File: src/rtl/dst_tracker.sv
// rtl/dst_tracker.sv - destination/load-flag tracker for EX, MEM and WB with load-use stall control
module dst_tracker #(
    parameter int CNT_W = 16
) (
    input  logic             clk,
    input  logic             resetn,
    input  logic             id_valid,
    input  logic             id_wen,
    input  logic [4:0]       id_dst,
    input  logic             id_load,
    input  logic             load_forward,
    input  logic             me_hold,
    input  logic             flush,
    input  logic             cnt_clr,
    output logic [4:0]       ex_dst,
    output logic [4:0]       me_dst,
    output logic [4:0]       wb_dst,
    output logic [2:0]       mem_load,
    output logic             id_stall,
    output logic             ex_bubble,
    output logic [CNT_W-1:0] stall_cnt
);

    // Stage entries: destination register plus "write data comes from memory" flag.
    logic [4:0]       ex_dst_q, ex_dst_d;
    logic [4:0]       me_dst_q, me_dst_d;
    logic [4:0]       wb_dst_q, wb_dst_d;
    logic             ex_ld_q, ex_ld_d;
    logic             me_ld_q, me_ld_d;
    logic             wb_ld_q, wb_ld_d;
    logic [CNT_W-1:0] stall_cnt_q, stall_cnt_d;

    logic [4:0]       cap_dst;
    logic             cap_ld;
    logic             load_stall;

    // Entry captured from ID; a zero destination never carries a load flag.
    always_comb begin
        cap_dst = 5'd0;
        cap_ld  = 1'b0;
        if (id_valid && id_wen) begin
            cap_dst = id_dst;
            cap_ld  = id_load && (id_dst != 5'd0);
        end
    end

    // Hold/bubble controls; flush overrides every stall source.
    always_comb begin
        load_stall = id_valid && load_forward;
        id_stall   = !flush && (me_hold || load_stall);
        ex_bubble  = !flush && !me_hold && load_stall;
    end

    // Next-state for the stage entries: flush, then memory hold, then load bubble, then normal shift.
    always_comb begin
        ex_dst_d = ex_dst_q;
        me_dst_d = me_dst_q;
        wb_dst_d = wb_dst_q;
        ex_ld_d  = ex_ld_q;
        me_ld_d  = me_ld_q;
        wb_ld_d  = wb_ld_q;
        if (flush) begin
            ex_dst_d = 5'd0;
            me_dst_d = 5'd0;
            wb_dst_d = 5'd0;
            ex_ld_d  = 1'b0;
            me_ld_d  = 1'b0;
            wb_ld_d  = 1'b0;
        end else if (me_hold) begin
            ex_dst_d = ex_dst_q;
            me_dst_d = me_dst_q;
            wb_dst_d = wb_dst_q;
            ex_ld_d  = ex_ld_q;
            me_ld_d  = me_ld_q;
            wb_ld_d  = wb_ld_q;
        end else begin
            wb_dst_d = me_dst_q;
            wb_ld_d  = me_ld_q;
            me_dst_d = ex_dst_q;
            me_ld_d  = ex_ld_q;
            if (load_stall) begin
                ex_dst_d = 5'd0;
                ex_ld_d  = 1'b0;
            end else begin
                ex_dst_d = cap_dst;
                ex_ld_d  = cap_ld;
            end
        end
    end

    // Saturating stall-cycle counter; clear beats increment.
    always_comb begin
        stall_cnt_d = stall_cnt_q;
        if (cnt_clr) begin
            stall_cnt_d = '0;
        end else if (id_stall && !(&stall_cnt_q)) begin
            stall_cnt_d = stall_cnt_q + {{(CNT_W-1){1'b0}}, 1'b1};
        end
    end

    // State registers with asynchronous active-low reset.
    always_ff @(posedge clk or negedge resetn) begin
        if (!resetn) begin
            ex_dst_q    <= 5'd0;
            me_dst_q    <= 5'd0;
            wb_dst_q    <= 5'd0;
            ex_ld_q     <= 1'b0;
            me_ld_q     <= 1'b0;
            wb_ld_q     <= 1'b0;
            stall_cnt_q <= '0;
        end else begin
            ex_dst_q    <= ex_dst_d;
            me_dst_q    <= me_dst_d;
            wb_dst_q    <= wb_dst_d;
            ex_ld_q     <= ex_ld_d;
            me_ld_q     <= me_ld_d;
            wb_ld_q     <= wb_ld_d;
            stall_cnt_q <= stall_cnt_d;
        end
    end

    // Registered outputs to the forward unit and performance monitor.
    always_comb begin
        ex_dst    = ex_dst_q;
        me_dst    = me_dst_q;
        wb_dst    = wb_dst_q;
        mem_load  = {ex_ld_q, me_ld_q, wb_ld_q};
        stall_cnt = stall_cnt_q;
    end

endmodule

File: config.mk
export PLATFORM = asap7
export DESIGN_NAME = dst_tracker
export DESIGN_NICKNAME = d
export VERILOG_FILES = /design/src/rtl/dst_tracker.sv
export SDC_FILE = /design/constraint.sdc
export NUM_CORES = 1
export LEC_CHECK = 0
export BUFFER_PORTS_ARGS = -buffer_cell BUFx2_ASAP7_75t_R
export CORE_ASPECT_RATIO = 0.6
export CORE_MARGIN = 1.5
export CORE_UTILIZATION = 58
export CORNER = BC
export CTS_CLUSTER_DIAMETER = 25
export DETAILED_ROUTE_END_ITERATION = 12
export MAX_ROUTING_LAYER = M5
export PLACE_DENSITY = 0.94
export RECOVER_POWER = 100
export REMOVE_ABC_BUFFERS = 1
export SLEW_MARGIN = 20
export SYNTH_ARGS = -nofsm -noshare
export SYNTH_HDL_FRONTEND = slang
export SYNTH_SLANG_ARGS = --single-unit
File: constraint.sdc
# times in ps, capacitances in fF
create_clock -name clk -period 576 [get_ports clk]
set_clock_uncertainty 20 [all_clocks]
set_input_delay 28.8 -clock clk [delete_from_list [all_inputs] [get_ports clk]]
set_output_delay 28.8 -clock clk [all_outputs]
set_load 2 [all_outputs]
==> Yosys cells after proc, flatten, opt, wreduce, memory -nomap -nowiden <==
Index checks and enable logic that the tools add are counted.
{ "totals": {"regBits": 34, "output_inout_bits": 36, "n_memories": 0, "romBits": 0, "input_bits": 14, "latchBits": 0, "word_cells": 41, "ram_bits": 0} }
{ "classes": {"eq_ne": 1, "reduce_logical": 14, "bitwise": 0, "magnitude_cmp": 0, "mul": 0, "n_shift": 0, "div_mod_pow": 0, "addsub": 1, "n_mux": 18} }
{ "ops": {"columns": ["cell", "n"], "rows": [
  ["2-to-1 mux 5 bit", 8],
  ["2-to-1 mux 16 bit", 2],
  ["adder 16 x 1 -> 16 bit (second input constant)", 1],
  ["AND reduction 16 bit", 1],
  ["2-to-1 mux 1 bit", 8],
  ["logical AND 1 bit", 7],
  ["nonzero test 5 bit", 1],
  ["zero test 1 bit", 3],
  ["!= test 2 x 1 -> 1 bit (second input constant)", 1],
  ["nonzero test 2 bit", 1],
  ["logical OR 1 bit", 1]
]} }

==> Depth between registers and ports, before layout <==
Gate-level depths: netlist of the first run.
{ "logic_depth": {"ltp_word": 6, "depth_mapped": 6, "depth_no_buf": 5} }

==> Worst setup path before layout of the first run <==
No wires, ideal clock.
{ "synth_path": {"path_type": "register to register", "from": "reg stall_cnt_q[0] (netlist: stall_cnt[0])", "to": "reg stall_cnt_q[0] (netlist: stall_cnt[0])", "required_time_ps": 541.4, "setup_ps": 14.6, "path_slack_ps": 347.1, "t_arrival_ps": 194.2, "path_stages_with_launch": 7, "path_buffers": 1, "synth_period_minus_slack_ps": 228.9, "path_cell_list": "DFFASRHQNx1 OR5x1 OR4x2 OA21x2 BUFx6f XNOR2x2 AND2x2"} }
{ "synth_via": {"elab_chain_len": 4, "elab_cells_between_ends": 7, "classes_between": "add/sub: 1; mux: 2; reduce/logical: 4"} }
{ "synth_rtl": {"columns": ["item", "line_no", "source"], "rows": [
  ["start: declaration", "31", "logic [CNT_W-1:0] stall_cnt_q, stall_cnt_d;"],
  ["start signal: assignment", "118", "stall_cnt_q <= stall_cnt_d;"],
  ["parallel branches: the longest is 4 deep, another holds adder 16 x 1 -> 16 bit", null, null]
]} }
Parallel ways; which one is timed is not known. The select of a mux whose other input is x is not followed.
A chain may end at the register's enable or synchronous reset.

==> Worst setup path after layout of the first run <==
{ "layout_path": {"from": "reg stall_cnt_q[0] (netlist: stall_cnt[0])", "to": "reg stall_cnt_q[8] (netlist: stall_cnt[8])"} }
The elaborated chain is that of the path after synthesis.

==> key figures, run 1 <==
GRT
  • GRT overflow: 0
  • First-pass GRT wire length: 928 um
  • Largest net degree at the start of global routing: 33
  • Tot GR Track Use: 0.0994
  • Vias in the first global route: 1880

Synthesis
  • YS warnings: 1
  • Unique masters post-synth: 29
  • Post-synthesis cell area: 25.3 sq um
  • Sequential-to-total area share from yosys stat: 0.510
  • Syn Inst Count: 174
  • Mean Syn Cell Area: 0.145 sq um
  • #FFs+latches synth: 34

Clock tree
  • CTS H-tree lvls: 2
  • CTS root buf: BUFx2
  • Clk Latency, worst-skew pair: 38 ps
  • Clk buf depth: 2
  • CTS Buf Count: 5
  • Total number of clock tree sinks: 34
  • Post_cts resized: 0
  • CTS tree: built
  • CTS clk-pin slew, worst paths: 22 ps

Final layout
  • Most frequent cells in the layout: BUFx2, INVx1, DFFASRHQNx1, TIEHIx1, OA211x2
  • Layout Utilization: 0.800
  • Antenna cells: 0
  • Area of the multi-input gates: 9.72 sq um
  • Fin nets: 289
  • Layout Area Growth over Synthesis: 30.3%
  • Commonest non-fill, non-tap cell in the layout: BUFx2
  • Layout cell share with drive strength beyond 1: 0.417
  • Register area: 12.9 sq um
  • Fillers: 196
  • Final std cells w/o fill: 312

Pwr
  • Pwr Density: 4460 mW/mm^2
  • Switching part of the total: 0.315
  • Pleak: 0.0155 uW
  • Clk pwr share: 0.437
  • Power share of the combinational group: 0.176
  • Peak VDD IR: 1.18 mV
  • P_sw: 46.4 uW
  • Register share of total power: 0.387
  • Int Pwr: 101 uW

Floorplanning
  • DIE AREA: 93.5 sq um
  • Starting Density: 0.614
  • Die span in y: 8.11 um
  • I/O pin cnt: 50
  • Core area: 41.2 sq um
  • Std-Cell Rows: 18
  • Die W: 11.5 um

STA
  • RSZ-0062 raised after global routing: no
  • Period utilization: 0.462
  • Final TNS setup: 0 ps
  • Fmax: 3760 MHz
  • Final hold violations: 0
  • Setup Viol. Count Final: 0
  • Min Tclk post-route: 266 ps
  • Worst-Margin Slew: 108 ps
  • Worst slew margin: 0.663
  • Max-slew violation total from the final report: 0

Routing
  • Drt drc: 0
  • Starting DRT DRC Count: 32
  • Drt wl/cell: 1.83 um
  • Remaining antenna violation count: 0
  • DR vias: 2071
  • Final wirelength: 570 um
  • DR vias/cell: 6.64
  • TritonRoute pass-1 iters: 2

Placed design
  • PortBufs: 49
  • Post-DP HPWL: 408 um
  • Routability cong.: 0.592
  • Placed cell count: 281

Worst setup path
  • Crit path kind: flip-flop to flip-flop
  • Reg2Reg Depth: 5
  • Worst R2R Setup Slack: 310 ps
  • CP Launch Type: flip-flop
  • RR Startpoint: stall_cnt[0]
  • Req. time, crit path: 581 ps
  • CP max FO: 15
  • Worst EP arrival: 271 ps
  • Reg2reg end: stall_cnt[8]
  • Worst setup EP type: flip-flop

Min path
  • Hold depth: 4
  • Hold Path Class: input pin to flip-flop
  • Hold Crit Start: id_dst[4]
  • Hold endpoint: ex_dst[4]

Run status
  • Outcome: finished clean

Run
  • # Max-Cap Violations: 0
-- worst max-delay path by stage --
stage / startpoint / end / slack, ps / cells after the start
finish: stall_cnt[0] / stall_cnt[8] / 310 / 5
detailed placement: stall_cnt[0] / stall_cnt[8] / 314 / 5
CTS: stall_cnt[0] / stall_cnt[8] / 311 / 5
global placement: stall_cnt[0] / stall_cnt[8] / 319 / 5
global route: stall_cnt[0] / stall_cnt[8] / 303 / 5
floorplan: stall_cnt[0] / stall_cnt[8] / 326 / 5
-- what timing repair did --
item | CTS | global route
setup buffers | 0 | 0
hold buffers | 22 | 1
hold endpoints to repair | 45 | 1
-- cells by family (layout without fill, tap and decap cells) --
kind of cell,count (synthesis),count (layout),synth area share
buffers and inverters,49,118,0.103
and+or+nand+nor,45,45,0.171
other,1,34,0.00173
xor gates and xnor gates,1,1,0.00634
AOI/OAI and AO/OA,44,44,0.208
DFF,34,34,0.510
-- sequential cells by signal, summed over array words and instances (netlist names) --
register and count:
ex_dst 5, ex_ld_q 1, me_dst 5, me_ld_q 1
stall_cnt 16, wb_dst 5, wb_ld_q 1
-- through the flow --
step	worst slack [ps]	hold WS (ps)	power (uW)	instance area [sq um]
4_1_cts	311	0.0186	146	32.9
5_1_grt	303	4.93	151	33.0
3_5_place_dp	314	23.5	81.3	30.4
3_3_place_gp	319	23.0	81.0	30.4
2_1_floorplan	326	-8.10	71.1	25.8
6_report	310	6.36	147	33.0
-- metal layers --
metal | GRT usage | wire (um) | up-vias
M4 | 0.0203 | 68 | 37
M2 | 0.179 | 206 | 1088
M1 | - | - | 749
M5 | 0.0334 | 34 | 0
M7 | - | 0 | -
M6 | - | 0 | 0
M3 | 0.143 | 261 | 197
-- critical path, cell delays in order (launching register included) --
cell,delay (ps)
DFFASRHQNx1,59
OR5x1,41
OR4x2,38
OAI21x1,45
OR3x4,31
AND3x1,18
-- power by group through the flow --
stage	clock network (uW)	registers, uW	logic [uW]
finish	64.3	56.8	25.9
global placement	0	58.4	22.5
global route	66.4	57.0	27.4
detailed placement	0	58.6	22.7
floorplan	0	58.4	12.7
CTS	64.0	56.8	25.6
-- layout make-up --
type	count	share of cell area
inverter	38	0.0504
clock buffer	8	0.0270
timing repair buffer	72	0.159
sequential	34	0.391
multi-input combinational	90	0.295
tie	34	0.0451
tap	36	0.0319
-- Yosys cell counts, drive strengths merged --
library cell  instances  area [sq um]
OA211                16          1.87
AO21                  2         0.175
OR2                   5         0.496
AND3                  7         0.612
XNOR2                 1         0.160
AND4                  1         0.102
AOI211                1         0.175
BUF                  11         0.948
OR4                   4         0.452
OR5                   2         0.233
OR3                   8         0.773
NOR3                  1         0.160
OA21                  5         0.510
AO32                  5         0.583
DFFASRHQN            34          12.9
AND2                  2         0.175
AO33                  1         0.146
NOR2                  3         0.262
OAI21                 8         0.933
INV                  38          1.66
AOI221                2         0.408
NAND2                12          1.05
AOI21                 4         0.467
TIEHI                 1        0.0437
Power figures use the tool's default switching activity.
==> inputs of run 2 (changes only) <==
--- a/config.mk
+++ b/config.mk
@@ -8,12 +8,12 @@
 export BUFFER_PORTS_ARGS = -buffer_cell BUFx2_ASAP7_75t_R
 export CORE_ASPECT_RATIO = 0.6
 export CORE_MARGIN = 1.5
-export CORE_UTILIZATION = 58
+export CORE_UTILIZATION = 54
 export CORNER = BC
 export CTS_CLUSTER_DIAMETER = 25
 export DETAILED_ROUTE_END_ITERATION = 12
 export MAX_ROUTING_LAYER = M5
-export PLACE_DENSITY = 0.94
+export PLACE_DENSITY = 0.89
 export RECOVER_POWER = 100
 export REMOVE_ABC_BUFFERS = 1
 export SLEW_MARGIN = 20
==> constraint.sdc (replaced) <==
# times in ps, capacitances in fF
create_clock -name clk -period 260 [get_ports clk]
set_clock_uncertainty 20 [all_clocks]
set_input_delay 13 -clock clk [delete_from_list [all_inputs] [get_ports clk]]
set_output_delay 13 -clock clk [all_outputs]
set_load 2 [all_outputs]
==> run 2 against run 1 <==
  * Worst hold slack worse by 5.4 ps
  * Fmax grew 6.0%
  * Cell area increased by 3.2%
  * Global-route usage decreased by 0.10 points
  * Sequential power rose by 120%
  * Largest power group unchanged
==> key figures, run 2 (synthesized netlist as in run 1, its figures left out) <==
Worst setup path
  • Worst setup EP type: flip-flop (unchanged)
  • Crit path launch: stall_cnt[7] (was stall_cnt[0])
  • CP Launch Type: flip-flop (unchanged)
  • RR Startpoint: stall_cnt[7] (was stall_cnt[0])
  • CP max FO: 9 (was 15)
  • Crit path kind: flip-flop to flip-flop (unchanged)
  • Worst EP arrival: 265 ps (was 271 ps)
  • Req. time, crit path: 274 ps (was 581 ps)

GRT
  • Tot GR Track Use: 0.0984 (was 0.0994)
  • GRT overflow: 0 (unchanged)
  • First-pass GRT wire length: 942 um (was 928 um)
  • Largest net degree at the start of global routing: 35 (was 33)
  • Vias in the first global route: 1928 (was 1880)

STA
  • Worst slew margin: 0.654 (was 0.663)
  • Worst-Margin Slew: 111 ps (was 108 ps)
  • Final TNS setup: 0 ps (unchanged)
  • Final hold violations: 0 (unchanged)
  • Max-slew violation total from the final report: 0 (unchanged)
  • Fmax: 3990 MHz (was 3760 MHz)
  • RSZ-0062 raised after global routing: no (unchanged)
  • Min Tclk post-route: 251 ps (was 266 ps)
  • Setup Viol. Count Final: 0 (unchanged)
  • Period utilization: 0.965 (was 0.462)

Clock tree
  • CTS Buf Count: 5 (unchanged)
  • # hold bufs at CTS: 31 (was 22)
  • CTS clk-pin slew, worst paths: 23 ps (was 22 ps)
  • Clk Latency, worst-skew pair: 38 ps (about the same)
  • Post_cts resized: 0 (unchanged)
  • CTS root buf: BUFx2 (unchanged)
  • CTS H-tree lvls: 2 (unchanged)
  • Clk buf depth: 2 (unchanged)
  • Setup bufs post-CTS: 0 (unchanged)
  • Total number of clock tree sinks: 34 (unchanged)
  • CTS tree: built (unchanged)

Routing
  • TritonRoute pass-1 iters: 2 (unchanged)
  • Drt wl/cell: 1.79 um (was 1.83 um)
  • Final wirelength: 586 um (was 570 um)
  • Drt drc: 0 (unchanged)
  • DR vias/cell: 6.45 (was 6.64)
  • Remaining antenna violation count: 0 (unchanged)
  • DR vias: 2114 (was 2071)
  • Starting DRT DRC Count: 67 (was 32)

Min path
  • Hold Path Class: input pin to flip-flop (unchanged)
  • Hold Crit Start: flush (was id_dst[4])

Floorplanning
  • Starting Density: 0.560 (was 0.614)
  • Die W: 11.8 um (was 11.5 um)
  • Die span in y: 8.30 um (was 8.11 um)
  • DIE AREA: 98.2 sq um (was 93.5 sq um)
  • Std-Cell Rows: 19 (was 18)
  • I/O pin cnt: 50 (unchanged)
  • Core area: 45.2 sq um (was 41.2 sq um)

Run
  • # Max-Cap Violations: 0 (unchanged)

Final layout
  • Layout Utilization: 0.753 (was 0.800)
  • Layout cell share with drive strength beyond 1: 0.448 (was 0.417)
  • Final instance area: 34.0 sq um (was 33.0 sq um)
  • Commonest non-fill, non-tap cell in the layout: BUFx2 (unchanged)
  • Layout Area Growth over Synthesis: 34.5% (was 30.3%)
  • Most frequent cells in the layout: BUFx2, INVx1, DFFASRHQNx1, TIEHIx1, OA211x2 (unchanged)
  • Final std cells w/o fill: 328 (was 312)
  • Fin nets: 303 (was 289)
  • Antenna cells: 0 (unchanged)
  • Max FFs per register: 16 (unchanged)

Placed design
  • Placed Area: 31.0 sq um (was 30.4 sq um)
  • Routability cong.: 0.603 (was 0.592)
  • Placed cell count: 289 (was 281)
  • Post-DP HPWL: 403 um (was 408 um)
  • PortBufs: 49 (unchanged)

Pwr
  • Pleak: 0.0164 uW (was 0.0155 uW)
  • Tot Pwr: 326 uW (was 147 uW)
  • Peak VDD IR: 3.64 mV (was 1.18 mV)
  • Pwr Density: 9590 mW/mm^2 (was 4460 mW/mm^2)

Run status
  • Outcome: finished clean (unchanged)
==> run 2: cell types whose count changed in the layout (fill, tap and decap cells not counted) <==
cell	delta
OR4x1	-1
BUFx12	+1
BUFx8	-2
OR4x2	+1
BUFx2	+15
==> run 2: per-layer routing <==
layer  track usage  up-vias  wire length, um
M7               -        -                0
M6               -        0                0
M5          0.0282        0               30
M4          0.0272       37               89
M3           0.136      193              262
M2           0.180     1107              203
M1               -      777                -
==> run 2: cell type report <==
type,instances,area [sq um]
flip-flops and latches,34,12.9
fillers,226,11.2
well taps,38,1.11
inverters,38,1.66
multi-input cells,90,9.74
tie cells,34,1.49
repair buffers,86,6.27
clock buffers,8,0.846
==> run 2: path summary, 6_finish.rpt <==
kind / to / slack [ps] / depth (start not counted)
min in group asynchronous: ex_dst[3] / 4 / 4
min reg2reg: stall_cnt[13] / 23 / 1
min: stall_cnt[10] / 1 / 5
max: stall_cnt[5] / 9 / 6
max reg2reg: stall_cnt[5] / 9 / 6
max in group asynchronous: stall_cnt[3] / 189 / 4
==> run 2: report_power, final <==
part / internal [uW] / leakage (uW) / switching (uW) / total, uW
Sequential: 121 / 0.00348 / 3.58 / 125
Combinational: 26.7 / 0.0123 / 35.4 / 62.1
Clock: 73.8 / 0.000641 / 65.3 / 139
==> run 2: metrics by stage <==
step	setup slack (ps)	hold WS [ps]
after floorplan	10.2	-23.9
after global placement	24.2	7.82
after detailed placement	18.9	7.80
after CTS	15.6	0.0596
after global routing	4.97	0.471
final	9.16	0.970
==> run 2: worst max-delay path, stage by stage, from the launching register on <==
cell         delay (ps)
DFFASRHQNx1          51
OR5x1                42
OR4x2                39
OAI21x1              30
BUFx2                30
OAI21x1               7
OA211x2              26
